## src/rtl/mult_seq_8b.sv

```systemverilog
// Sequential 8x8 unsigned shift-and-add multiplier built around one shared
// 8-bit ripple adder; one add/shift step per clock, start/busy/done handshake.

module fulladder_8b (
    input  logic [7:0] a,
    input  logic [7:0] b,
    input  logic       cin,
    output logic [7:0] sum,
    output logic       cout
);
    logic [8:0] carry;

    assign carry[0] = cin;

    genvar i;
    for (i = 0; i < 8; i++) begin : g_bit
        assign sum[i]     = a[i] ^ b[i] ^ carry[i];
        assign carry[i+1] = (a[i] & b[i]) | (carry[i] & (a[i] ^ b[i]));
    end

    assign cout = carry[8];
endmodule

// state | meaning
// IDLE  | waiting for start; product holds last result
// CALC  | eight add/shift steps over {C,A,Q}
// DONE  | one-cycle done pulse; product valid
module mult_seq_8b (
    input  logic        clk,
    input  logic        reset,
    input  logic        start,
    input  logic [7:0]  a,
    input  logic [7:0]  b,
    output logic        busy,
    output logic        done,
    output logic [15:0] product
);
    typedef enum logic [1:0] {
        IDLE = 2'd0,
        CALC = 2'd1,
        DONE = 2'd2
    } state_t;

    state_t      state, state_nx;
    logic [7:0]  m_reg, a_reg, q_reg;
    logic [3:0]  cnt;

    logic [7:0]  add_sum;
    logic        add_cout;
    logic        c_bit;
    logic [7:0]  a_step, a_shift, q_shift;
    logic        last_step;

    fulladder_8b u_add (
        .a    (a_reg),
        .b    (m_reg),
        .cin  (1'b0),
        .sum  (add_sum),
        .cout (add_cout)
    );

    // The carry never needs storage: it lands in A[7] on the same edge.
    always_comb begin
        c_bit  = 1'b0;
        a_step = a_reg;
        if (q_reg[0]) begin
            c_bit  = add_cout;
            a_step = add_sum;
        end
        a_shift   = {c_bit, a_step[7:1]};
        q_shift   = {a_step[0], q_reg[7:1]};
        last_step = (cnt == 4'd7);
    end

    always_comb begin
        state_nx = state;
        busy     = 1'b0;
        done     = 1'b0;
        case (state)
            IDLE: begin
                if (start) state_nx = CALC;
            end
            CALC: begin
                busy = 1'b1;
                if (last_step) state_nx = DONE;
            end
            DONE: begin
                done     = 1'b1;
                state_nx = IDLE;
            end
            default: state_nx = IDLE;
        endcase
    end

    always_ff @(posedge clk) begin
        if (reset) begin
            state   <= IDLE;
            m_reg   <= 8'h00;
            a_reg   <= 8'h00;
            q_reg   <= 8'h00;
            cnt     <= 4'd0;
            product <= 16'h0000;
        end else begin
            state <= state_nx;
            case (state)
                IDLE: begin
                    if (start) begin
                        m_reg <= a;
                        q_reg <= b;
                        a_reg <= 8'h00;
                        cnt   <= 4'd0;
                    end
                end
                CALC: begin
                    a_reg <= a_shift;
                    q_reg <= q_shift;
                    cnt   <= cnt + 4'd1;
                    // Product captures the post-shift value of the final step.
                    if (last_step) product <= {a_shift, q_shift};
                end
                default: ;
            endcase
        end
    end
endmodule
```

## config.mk

```make
export PLATFORM = ihp-sg13g2
export DESIGN_NAME = mult_seq_8b
export DESIGN_NICKNAME = d
export VERILOG_FILES = /design/src/rtl/mult_seq_8b.sv
export SDC_FILE = /design/constraint.sdc
export NUM_CORES = 1
export LEC_CHECK = 0
export BUFFER_PORTS_ARGS = -buffer_cell sg13g2_buf_1
export CAP_MARGIN = 40
export CORE_MARGIN = 22
export CORE_UTILIZATION = 40
export CTS_CLUSTER_DIAMETER = 30
export CTS_CLUSTER_SIZE = 6
export DETAILED_ROUTE_END_ITERATION = 6
export PLACE_DENSITY = 0.58
export REMOVE_ABC_BUFFERS = 1
export SLEW_MARGIN = 30
export SYNTH_ARGS = -nofsm -noshare
export SYNTH_HDL_FRONTEND = slang
export SYNTH_HIERARCHICAL = 1
export SYNTH_SLANG_ARGS = --single-unit
```

## constraint.sdc

```tcl
create_clock -name clk -period 1.42 [get_ports clk]
set_input_delay 0.284 -clock clk [delete_from_list [all_inputs] [get_ports clk]]
set_output_delay 0.284 -clock clk [all_outputs]
set_load 0.05 [all_outputs]
```

## ihp-sg13g2_excerpts/config.mk

```make
# Some lines of ihp-sg13g2/config.mk
# A value set with ?= is a default, which the design's own settings replace.
export DONT_USE_CELLS += \
sg13g2_lgcp_1 \
sg13g2_sighold \
sg13g2_slgcp_1 \
sg13g2_dfrbp_2
export MIN_ROUTING_LAYER    ?= Metal2
export MAX_ROUTING_LAYER    ?= Metal5
```

## ihp-sg13g2_excerpts/tech.lef

```lef
# Some lines of ihp-sg13g2/lef/sg13g2_tech.lef
LAYER Metal1
  TYPE ROUTING ;
  DIRECTION HORIZONTAL ;
  PITCH 0.42 ;
  WIDTH 0.16 ;
END Metal1
LAYER Metal2
  TYPE ROUTING ;
  DIRECTION VERTICAL ;
  PITCH 0.48 ;
  WIDTH 0.20 ;
END Metal2
LAYER Metal3
  TYPE ROUTING ;
  DIRECTION HORIZONTAL ;
  PITCH 0.42 ;
  WIDTH 0.20 ;
END Metal3
LAYER Metal4
  TYPE ROUTING ;
  DIRECTION VERTICAL ;
  PITCH 0.48 ;
  WIDTH 0.20 ;
END Metal4
LAYER Metal5
  TYPE ROUTING ;
  DIRECTION HORIZONTAL ;
  PITCH 0.42 ;
  WIDTH 0.20 ;
END Metal5
# Some lines of ihp-sg13g2/lef/sg13g2_stdcell.lef
SITE CoreSite
  CLASS CORE ;
  SIZE 0.48 BY 3.78 ;
END CoreSite
```

## ihp-sg13g2_excerpts/setRC.tcl

```tcl
# Some lines of ihp-sg13g2/setRC.tcl
# Resistance in kohm and capacitance in pF, per um of wire. Final timing uses extracted values instead.
set_layer_rc -layer Metal2 -resistance 2.53519E-03 -capacitance 1.69121E-04
set_layer_rc -layer Metal3 -resistance 1.54329E-03 -capacitance 1.82832E-04
set_layer_rc -layer Metal4 -resistance 6.31424E-04 -capacitance 1.66454E-04
set_layer_rc -layer Metal5 -resistance 6.84051E-04 -capacitance 8.57431E-05
set_wire_rc -signal -resistance 2.07259E-03 -capacitance 1.73072E-04
set_wire_rc -clock -resistance 2.48603E-03 -capacitance 1.44812E-04
```

## ihp-sg13g2_excerpts/cells.lib

```liberty
/* Parts of the Liberty data used for synthesis and timing (excerpt, values as in the source). It
   holds, for a selection of cell families, the type with the most instances after synthesis of the
   first run. Some cells of the worst setup path after layout of the first run are included. Some of
   that path's arcs have their delay table, in full. Other cells, attributes and tables are omitted.
   */
/* ihp-sg13g2/lib/sg13g2_stdcell_typ_1p20V_25C.lib */
library (sg13g2_stdcell_typ_1p20V_25C) {
  delay_model : table_lookup;
  capacitive_load_unit (1,pf);
  leakage_power_unit : "1pW";
  time_unit : "1ns";
  voltage_unit : "1V";
  input_threshold_pct_fall : 50;
  input_threshold_pct_rise : 50;
  nom_temperature : 25;
  nom_voltage : 1.2;
  output_threshold_pct_fall : 50;
  output_threshold_pct_rise : 50;
  slew_lower_threshold_pct_fall : 20;
  slew_lower_threshold_pct_rise : 20;
  slew_upper_threshold_pct_fall : 80;
  slew_upper_threshold_pct_rise : 80;
  operating_conditions (sg13g2_stdcell_typ_1p20V_25C) {
    process : 1;
    temperature : 25;
    voltage : 1.2;
  }
  lu_table_template (TIMING_DELAY_7x7ds1) {
    variable_1 : input_net_transition;
    variable_2 : total_output_net_capacitance;
  }
  cell (sg13g2_and3_1) {
    area : 12.7008;
    pin (X) {
      direction : "output";
      function : "(A*B*C)";
      max_capacitance : 0.3;
      timing () {
        related_pin : "A";
        timing_sense : positive_unate;
        timing_type : combinational;
        cell_fall (TIMING_DELAY_7x7ds1) {
          index_1 ("0.0186, 0.0966, 0.174, 0.3294, 0.6408, 1.263, 2.5074");
          index_2 ("0.001, 0.0234, 0.039, 0.0648, 0.108, 0.18, 0.3");
          values ( \
            "0.0603311, 0.11736, 0.152359, 0.209954, 0.305861, 0.465554, 0.731839", \
            "0.0950463, 0.153547, 0.18865, 0.246168, 0.342223, 0.501956, 0.768754", \
            "0.117302, 0.177467, 0.212699, 0.270265, 0.366204, 0.526106, 0.792165", \
            "0.148083, 0.212674, 0.248002, 0.305694, 0.401699, 0.561547, 0.82798", \
            "0.188985, 0.262033, 0.298036, 0.355207, 0.450967, 0.610199, 0.876677", \
            "0.238122, 0.325056, 0.362373, 0.420243, 0.516256, 0.675306, 0.940994", \
            "0.29496, 0.403625, 0.446033, 0.507632, 0.604822, 0.764567, 1.03049" \
          );
        }
      }
    }
    pin (A) {
      direction : "input";
      capacitance : 0.00253572;
      rise_capacitance : 0.0025286;
      fall_capacitance : 0.00254283;
    }
    pin (B) {
      direction : "input";
      capacitance : 0.00251441;
      rise_capacitance : 0.00255653;
      fall_capacitance : 0.00247229;
    }
    pin (C) {
      direction : "input";
      capacitance : 0.00252248;
      rise_capacitance : 0.00257661;
      fall_capacitance : 0.00246835;
    }
  }
  cell (sg13g2_dfrbpq_1) {
    area : 48.9888;
    cell_leakage_power : 510.516;
    pin (Q) {
      direction : "output";
      function : "IQ";
      max_capacitance : 0.3;
    }
    pin (CLK) {
      direction : "input";
      capacitance : 0.00276968;
      rise_capacitance : 0.00296935;
      fall_capacitance : 0.00253673;
    }
    pin (D) {
      direction : "input";
      capacitance : 0.00141962;
      rise_capacitance : 0.00140953;
      fall_capacitance : 0.00142972;
    }
    pin (RESET_B) {
      direction : "input";
      capacitance : 0.00508666;
      rise_capacitance : 0.00509659;
      fall_capacitance : 0.00507838;
    }
    ff (IQ,IQN) {
      clear : "RESET_B'";
      clocked_on : "CLK";
      next_state : "D";
    }
  }
  cell (sg13g2_mux2_1) {
    area : 18.144;
    cell_leakage_power : 246.339;
    pin (X) {
      direction : "output";
      function : "(!S*A0)+(S*A1)";
      max_capacitance : 0.3;
    }
    pin (A0) {
      direction : "input";
      capacitance : 0.00278055;
      rise_capacitance : 0.00282301;
      fall_capacitance : 0.00273808;
    }
    pin (A1) {
      direction : "input";
      capacitance : 0.00288461;
      rise_capacitance : 0.0029269;
      fall_capacitance : 0.00284232;
    }
    pin (S) {
      direction : "input";
      capacitance : 0.00505031;
      rise_capacitance : 0.00509659;
      fall_capacitance : 0.00500403;
    }
  }
  cell (sg13g2_nor2_1) {
    area : 7.2576;
    pin (Y) {
      direction : "output";
      function : "!(A+B)";
      max_capacitance : 0.3;
      timing () {
        related_pin : "B";
        timing_sense : negative_unate;
        timing_type : combinational;
        cell_fall (TIMING_DELAY_7x7ds1) {
          index_1 ("0.0186, 0.0966, 0.174, 0.3294, 0.6408, 1.263, 2.5074");
          index_2 ("0.001, 0.0234, 0.039, 0.0648, 0.108, 0.18, 0.3");
          values ( \
            "0.0219387, 0.0737406, 0.108211, 0.165142, 0.260506, 0.419373, 0.68405", \
            "0.0431965, 0.119781, 0.157191, 0.215366, 0.310773, 0.469518, 0.734276", \
            "0.0545436, 0.154157, 0.198188, 0.261703, 0.359724, 0.518755, 0.783124", \
            "0.0688692, 0.205559, 0.262306, 0.339533, 0.449556, 0.615191, 0.880689", \
            "0.0873237, 0.280785, 0.358076, 0.459941, 0.597672, 0.790102, 1.0737", \
            "0.10902, 0.384406, 0.495475, 0.63532, 0.822689, 1.06863, 1.40788", \
            "0.131103, 0.515321, 0.67762, 0.882984, 1.14255, 1.48329, 1.92656" \
          );
        }
      }
    }
    pin (A) {
      direction : "input";
      capacitance : 0.00304068;
      rise_capacitance : 0.00301218;
      fall_capacitance : 0.00306918;
    }
    pin (B) {
      direction : "input";
      capacitance : 0.00291906;
      rise_capacitance : 0.00299277;
      fall_capacitance : 0.00284534;
    }
  }
  cell (sg13g2_nor2b_1) {
    area : 9.072;
    cell_leakage_power : 130.258;
    pin (Y) {
      direction : "output";
      function : "!(A+!B_N)";
      max_capacitance : 0.3;
    }
    pin (A) {
      direction : "input";
      capacitance : 0.00292348;
      rise_capacitance : 0.00299738;
      fall_capacitance : 0.00284958;
    }
    pin (B_N) {
      direction : "input";
      capacitance : 0.00226593;
      rise_capacitance : 0.00229613;
      fall_capacitance : 0.00223574;
    }
  }
  cell (sg13g2_o21ai_1) {
    area : 9.072;
    cell_leakage_power : 126.64;
    pin (Y) {
      direction : "output";
      function : "!((A1+A2)*B1)";
      max_capacitance : 0.3;
    }
    pin (A1) {
      direction : "input";
      capacitance : 0.00337155;
      rise_capacitance : 0.00346418;
      fall_capacitance : 0.00327892;
    }
    pin (A2) {
      direction : "input";
      capacitance : 0.0033406;
      rise_capacitance : 0.00352754;
      fall_capacitance : 0.00315366;
    }
    pin (B1) {
      direction : "input";
      capacitance : 0.00320963;
      rise_capacitance : 0.00329962;
      fall_capacitance : 0.00311964;
    }
  }
  cell (sg13g2_or4_1) {
    area : 14.5152;
    pin (X) {
      direction : "output";
      function : "(A+B+C+D)";
      max_capacitance : 0.3;
      timing () {
        related_pin : "A";
        timing_sense : positive_unate;
        timing_type : combinational;
        cell_fall (TIMING_DELAY_7x7ds1) {
          index_1 ("0.0186, 0.0966, 0.174, 0.3294, 0.6408, 1.263, 2.5074");
          index_2 ("0.001, 0.0234, 0.039, 0.0648, 0.108, 0.18, 0.3");
          values ( \
            "0.186325, 0.273292, 0.314355, 0.376627, 0.47518, 0.635858, 0.90263", \
            "0.21251, 0.299456, 0.341238, 0.403, 0.501472, 0.662333, 0.928837", \
            "0.231399, 0.318971, 0.360401, 0.422785, 0.520952, 0.681753, 0.948369", \
            "0.259576, 0.349301, 0.391453, 0.454151, 0.552887, 0.713769, 0.980452", \
            "0.297874, 0.392412, 0.436033, 0.500334, 0.599201, 0.760749, 1.0277", \
            "0.342544, 0.448359, 0.494647, 0.560988, 0.661532, 0.823234, 1.09098", \
            "0.390952, 0.517973, 0.570618, 0.642783, 0.748923, 0.912335, 1.18113" \
          );
        }
      }
    }
    pin (A) {
      direction : "input";
      capacitance : 0.00258785;
      rise_capacitance : 0.00260102;
      fall_capacitance : 0.00257468;
    }
    pin (B) {
      direction : "input";
      capacitance : 0.00249715;
      rise_capacitance : 0.00253225;
      fall_capacitance : 0.00246206;
    }
    pin (C) {
      direction : "input";
      capacitance : 0.00246439;
      rise_capacitance : 0.00251537;
      fall_capacitance : 0.00241342;
    }
    pin (D) {
      direction : "input";
      capacitance : 0.00238229;
      rise_capacitance : 0.00248657;
      fall_capacitance : 0.00227801;
    }
  }
}
```

# Use of the excerpt's cells after synthesis of the first run
# synth_cells_by_type
lib_cell	count	total_area_um2
dfrbpq_1	46	2253.5
mux2_1	31	562.5
o21ai_1	30	272.2
nor2b_1	26	235.9
nor2_1	21	152.4
and3_1	3	38.1
or4_1	1	14.5
types not in the excerpt (25)	153	1502.2
total	311	5031.3

# Slew, load and delay along the final worst setup path of the first run
# Extracted parasitics: loads include the wires, and delays are computed at the effective capacitance, not at the whole load.
# layout_path_start
path_type	flip-flop to flip-flop
launch_clock_arrival_ns	0.2325
# layout_path_arcs
lib_cell	arc	edges	input_wire_delay_ns	input_transition_ns	load_pF	arc_delay_ns
dfrbpq_1	CLK->Q	rise->rise	0.0000	0.0474	0.0219	0.2313
nor2_1	B->Y	rise->fall	0.0002	0.0961	0.0081	0.0672
or4_1	A->X	fall->fall	0.0000	0.0459	0.0054	0.2124
a22oi_1	B1->Y	fall->rise	0.0000	0.0482	0.0037	0.0849
buf_2	A->X	rise->rise	0.0000	0.0742	0.0271	0.1228
buf_1	A->X	rise->rise	0.0004	0.0656	0.0073	0.0884
o21ai_1	B1->Y	rise->fall	0.0001	0.0400	0.0038	0.0488
and3_1	A->X	fall->fall	0.0000	0.0469	0.0034	0.0791
mux2_1	A1->X	fall->fall	0.0000	0.0244	0.0076	0.1214
and2_1	B->X	fall->fall	0.0001	0.0479	0.0038	0.0822
mux2_1	A1->X	fall->fall	0.0000	0.0264	0.0026	0.1055
# layout_path_end
arrival_ns	1.4774
required_time_ns	1.5421
path_slack_ns	0.0647

==> results of run 1 <==
through the flow:
stage	setup WS (ns)	utilization	cells
4_1_cts	0.004230	0.4757	418
3_5_place_dp	0.02519	0.4641	407
5_1_grt	-0.01522	0.4780	420
6_report	0.06470	0.4780	420
3_3_place_gp	0.06687	0.4641	407
2_1_floorplan	0.08125	-	337
power by group through the flow:
| stage | Sequential, mW | Clock [mW] | Combinational (mW) |
|---|---|---|---|
| floorplan | 1.83 | 0 | 0.126 |
| global placement | 1.83 | 0 | 0.205 |
| detailed placement | 1.83 | 0 | 0.208 |
| CTS | 1.81 | 0.559 | 0.208 |
| global route | 1.81 | 0.602 | 0.237 |
| finish | 1.81 | 0.536 | 0.208 |
Yosys cell counts (7+ instances only):
cell type and number:
a21oi_1 18, xnor2_1 13, and2_1 10, buf_1 14, nor3_1 10, dfrbpq_1 46
nor2b_1 26, nand3_1 12, a221oi_1 10, o21ai_1 30, nor2_1 21, inv_1 15
mux2_1 31, nand2_1 16, or2_1 7
layer usage:
metal / GRT usage / part of all wire / up-vias
Metal1: - / - / 1265
Metal2: 0.1404 / 0.56 / 957
Metal3: 0.08447 / 0.43 / 20
Metal4: 0.001333 / 0.018 / 0
Metal5: 0 / 0 / -
area by class of cell:
| cell class | instances | area [sq um] |
|---|---|---|
| Inverter | 15 | 81.65 |
| Clock buffer | 9 | 130.6 |
| Fill cell | 747 | 6399 |
| Tie cell | 49 | 355.6 |
| Clock inverter | 2 | 10.89 |
| Sequential cell | 46 | 2257 |
| Timing Repair Buffer | 72 | 544.3 |
| Multi-Input combinational cell | 227 | 2480 |
cell families after synthesis:
| kind of cell | share of synthesized area |
|---|---|
| AOI/OAI and AO/OA | 0.1251 |
| xor gates and xnor gates | 0.04328 |
| buffers and inverters | 0.05770 |
| DFF | 0.4479 |
| muxes | 0.1118 |
| other | 0.002885 |
| and+or+nand+nor | 0.2113 |
cells in the final DEF, fill, tap and decap left out, drive strengths merged:
cell type  instances
a21o               1
a21oi             19
a221oi            10
a22oi              2
and2              10
and3               3
buf               81
dfrbpq            46
inv               17
mux2              31
nand2             16
nand2b             6
nand3             12
nand3b             1
nand4              1
nor2              21
nor2b             26
nor3              12
nor4               1
o21ai             30
or2                7
or3                2
or4                1
tiehi             46
tielo              3
xnor2             13
xor2               2
how the worst min path moves through the flow:
stage | slack (ns) | cells past startpoint | end | from
after floorplan | 0.29 | 2 | q_reg[1] | q_reg[1]
after global placement | 0.32 | 2 | q_reg[2] | q_reg[2]
after detailed placement | 0.32 | 2 | q_reg[0] | q_reg[0]
after CTS | 0.21 | 3 | m_reg[2] | a[2]
after global routing | 0.20 | 3 | m_reg[2] | a[2]
final | 0.22 | 3 | m_reg[2] | a[2]
critical path: cells and delay by family (launching register included):
kind | cells | cell delay (ns)
buffers and inverters | 2 | 0.21
DFF | 1 | 0.23
AOI/OAI and AO/OA | 2 | 0.13
and+or+nand+nor | 4 | 0.44
muxes | 2 | 0.23
timing repair:
action	4_1_cts	5_1_grt
setup buffers	0	2
pin swaps	1	1
gates resized for setup	0	4
endpoints found under the setup margin	1	8
==> flow_summary.yaml, run 1 <==
cts:
  clk_path_buf_depth: 2
  numCtsBuffers: 9
  clock_sinks: 46
  h-tree-depth: 3
  clockRootBuffer: "buf_4"
  clk_latency_ns: 0.24
  clk_transition_reported_paths_ns: 0.05
  tritoncts: "built"
  postCtsHoldBufs: 0
drt:
  first_iter_violations: 84
  wl_metal4_microns: 163
  wl_metal2_mm: 5.150
  drtAntennaViolNets: 0
  wl_per_cell_microns: 22.06
  first_pass_iters: 4
  vias: 2242
  route.metal3.wl_mm: 3.951
  vias_per_cell: 5.338
  wl_mm: 9.265
  drcViolationCount: 0
power_and_ir_drop:
  p_int_mw: 2.111
  comb_power_share: 0.082
  power.density_nw_per_um2: 435.4
  p_switching_uw: 440.3
  p_seq_frac: 0.708
  clkPwrFrac: 0.210
  power_mw: 2.552
  p_leak_nw: 415.5
  swShare: 0.1725
  vdd_drop_max_uv: 3555
sta:
  fin_crit_sh: 0.9544
  skew_ns: 0.005871
  tightest_slew_ns: 0.3260
  fanout_violations: 0
  slew_headroom: 0.8700
  fmax_mhz: 737.8
  finalSetupTns_ns: 0
  slew_violations: 0
  whs_ns: 0.2184
  period_needed_ns: 1.355
  finalHoldViolations: 0
  setup_viol: 0
synth:
  yosysTopAreaCell: "dfrbpq_1"
  netlist_area_sq_um: 5031
  synth_top_area_share: 0.4479
  seq_area_frac_synth: 0.4479
  synth_area_leaders: "dfrbpq_1, mux2_1, o21ai_1, nor2b_1, xnor2_1"
  synth_warnings: 4
  syn_inst: 311
  postSynthAreaPerCell_sq_um: 16.18
  ys_types: 32
  synthFlopType: "dfrbpq_1"
  synth_seq_cells: 46
place:
  placed_cell_area_sq_um: 5690
  port_buffers: 36
  dp_hpwl_mm: 7.273
  gp_congestion: 0.4676
critical_path:
  reg2reg_depth: 10
  setup.worst_path.end: "product[13]"
  cp_cell_sequence: "nor2_1 -> or4_1 -> a22oi_1 -> buf_2 -> buf_1 -> o21ai_1 -> and3_1 -> mux2_1 -> and2_1 -> mux2_1"
  startpoint: "m_reg[3]"
  cp_common_cell: "mux2_1"
  crit_arrival_ns: 1.48
  slowest_stage: "dfrbpq_1"
  rrSetupSlack_ns: 0.06
  reg2reg_from: "m_reg[3]"
  setup.worst_path.end_class: "register"
  worstSetupPathType: "register to register"
  slowest_delay_ns: 0.23
  r2r_end: "product[13]"
  cp-start-kind: "register"
  cp_max_fo: 6
  cp.required_ns: 1.54
global_routing:
  grt_first_pass_wirelength_mm: 14.97
  grt_use_total: 0.05482
  antenna_found_initial: 0
  grt_max_degree: 9
  grt_overflow_total: 0
  grt_pass1_vias: 2362
final_layout:
  finalNetCount: 439
  largest_reg_flops: 16
  top_register: "product"
  area_growth_pct: 16.48
  drive_gt1_frac: 0.04762
  final_area_sq_um: 5861
  antennaDiodeCount: 0
floorplan:
  n_tap_cell: 0
  ios: 37
  core.rowCount: 29
  die_y_microns: 156.2
  start_util: 0.4104
  die-width_microns: 156.2
  core_sq_um: 12260
  die-area_sq_um: 24380
run:
  cap_violations: 0
min_path:
  hold_path.class: "input port to register"
outcome:
  outcome: "completed"
No activity file was read; power rests on OpenSTA's default activity.
==> run 2: changes to the inputs <==
--- a/config.mk
+++ b/config.mk
@@ -12,7 +12,7 @@
 export CTS_CLUSTER_DIAMETER = 30
 export CTS_CLUSTER_SIZE = 6
 export DETAILED_ROUTE_END_ITERATION = 6
-export PLACE_DENSITY = 0.58
+export PLACE_DENSITY = 0.56
 export REMOVE_ABC_BUFFERS = 1
 export SLEW_MARGIN = 30
 export SYNTH_ARGS = -nofsm -noshare
==> constraint.sdc (replaced) <==
create_clock -name clk -period 1.3 [get_ports clk]
set_input_delay 0.26 -clock clk [delete_from_list [all_inputs] [get_ports clk]]
set_output_delay 0.26 -clock clk [all_outputs]
set_load 0.05 [all_outputs]
==> run 2 against run 1 <==
Net effect: worst setup slack got worse by 0.034 ns; non-clock buffer count increased by 16; utilization increased by 1.2 points; clock skew increased by 0.0030 ns; critical path type unchanged; count of clock-buffer cells in the layout unchanged; clock power increased by 10%; sequential share of layout area decreased by 0.80 points; final cell count increased by 3.8%.
==> flow_summary.yaml, run 2 (same netlist as run 1, synthesis figures left out) <==
final_layout:
  n_fill_cell: 755
  largest_reg_flops: 16
  drive_gt1_frac: 0.07339
  final_area_sq_um: 6009
  area_growth_pct: 19.44
  multi_input_area_sq_um: 2491
  antennaDiodeCount: 0
  top_register: "product"
  finalNetCount: 455
  layout_common_cells: "buf_1, tiehi, dfrbpq_1"
  register_area_sq_um: 2266
  final_common_cell: "buf_1"
cts:
  numCtsBuffers: 9
  postCtsHoldBufs: 0
  clockRootBuffer: "buf_4"
  clk_latency_ns: 0.24
  h-tree-depth: 3
  clk_transition_reported_paths_ns: 0.05
  clk_path_buf_depth: 2
  tritoncts: "built"
  clock_sinks: 46
critical_path:
  setup.worst_path.end_class: "register"
  path_delay_family: "simple AND/OR/NAND/NOR gates"
  slowest_delay_ns: 0.21
  cp_common_cell: "mux2_1"
  crit_arrival_ns: 1.40
  slowest_stage: "dfrbpq_2"
  cp_cell_sequence: "nor3_2 -> or4_1 -> a22oi_1 -> buf_2 -> o21ai_1 -> xnor2_1 -> mux2_1 -> and2_1 -> mux2_1"
  crit_buf_inv: 1
  worstSetupPathType: "register to register"
  cp_max_fo: 6
  cp-start-kind: "register"
  cp.required_ns: 1.43
run:
  cap_violations: 0
global_routing:
  grt_use_total: 0.05660
  grt_pass1_vias: 2430
  grt_max_degree: 9
  grt_first_pass_wirelength_mm: 15.24
  grt_overflow_total: 0
  antenna_found_initial: 0
place:
  gp_congestion: 0.4792
  dp_hpwl_mm: 7.564
  port_buffers: 36
  placed_cell_area_sq_um: 5813
power_and_ir_drop:
  power.density_nw_per_um2: 467.8
  p_leak_nw: 407.7
  vdd_drop_max_uv: 5905
sta:
  period_needed_ns: 1.269
  fanout_violations: 0
  finalSetupTns_ns: 0
  fin_crit_sh: 0.9762
  fmax_mhz: 787.9
  slew_headroom: 0.8844
  skew_ns: 0.008918
  finalHoldViolations: 0
  setup_viol: 0
  rsz0062_at_grt: "yes"
  slew_violations: 0
  tightest_slew_ns: 0.2899
outcome:
  outcome: "completed"
floorplan:
  die-area_sq_um: 24380
  ios: 37
  die-width_microns: 156.2
  die_y_microns: 156.2
  core.rowCount: 29
  n_tap_cell: 0
  start_util: 0.4104
  core_sq_um: 12260
min_path:
  hold_path.class: "input port to register"
drt:
  drcViolationCount: 0
  drtAntennaViolNets: 0
  wl_mm: 9.761
  first_iter_violations: 124
  wl_per_cell_microns: 22.39
  vias: 2398
  wl_metal2_mm: 5.172
  first_pass_iters: 4
  wl_metal4_microns: 282
  route.metal3.wl_mm: 4.305
  vias_per_cell: 5.500
run 2: cell count changes in the layout (fill, tap and decap cells not counted), moves of 3 or more:
cell	before	now
buf_1	68	80
buf_2	3	6
dfrbpq_1	44	39
dfrbpq_2	2	7
run 2: metal layers:
metal | share of wire | up-vias | track usage
Metal1 | - | 1305 | -
Metal5 | 0 | - | 0
Metal2 | 0.53 | 1045 | 0.1410
Metal4 | 0.029 | 0 | 0
Metal3 | 0.44 | 48 | 0.09129
run 2: cell type report:
cell class              count  share of cell area
clock buffers               9             0.02174
clock inverters             2            0.001812
inverters                  15             0.01359
multi-input cells         227              0.4146
flip-flops and latches     46              0.3771
tie cells                  49             0.05918
repair buffers             88              0.1120
run 2: metrics by stage:
| stage | power [mW] | setup slack, ns | hold slack (ns) | util | instances |
|---|---|---|---|---|---|
| 2_1_floorplan | 2.140 | -0.03875 | 0.2915 | - | 337 |
| 4_1_cts | 2.828 | 0.003291 | 0.1769 | 0.4863 | 433 |
| 3_5_place_dp | 2.239 | -0.01494 | 0.3266 | 0.4742 | 422 |
| 3_3_place_gp | 2.235 | -0.004973 | 0.3214 | 0.4736 | 421 |
| 6_report | 2.811 | 0.03088 | 0.1910 | 0.4902 | 436 |
| 5_1_grt | 2.916 | -0.07310 | 0.1682 | 0.4902 | 436 |
run 2: repair_timing:
action	CTS	global route
resized for setup	4	8
setup buffers	0	3
gates cloned	0	0
endpoints found under the setup margin	4	10
pin swaps	0	8
run 2: worst paths after layout:
check	startpoint	end	slack, ns	cells after the start
hold reg to reg	q_reg[0]	q_reg[0]	0.33	2
setup reg to reg	m_reg[2]	product[14]	0.03	9
hold / removal	a[2]	m_reg[2]	0.19	3
setup / recovery	m_reg[2]	product[14]	0.03	9
run 2: power breakdown:
part	internal (mW)	switching, mW
sequential	1.96	0.0177
combinational	0.100	0.145
clock	0.259	0.331
total	2.32	0.493
run 2: worst register-to-register path, stage delays in order (launching register included):
cell and delay [ns]:
dfrbpq_2 0.21, nor3_2 0.05, or4_1 0.20, a22oi_1 0.08, buf_2 0.12, o21ai_1 0.08, xnor2_1 0.10, mux2_1 0.13
and2_1 0.08, mux2_1 0.10
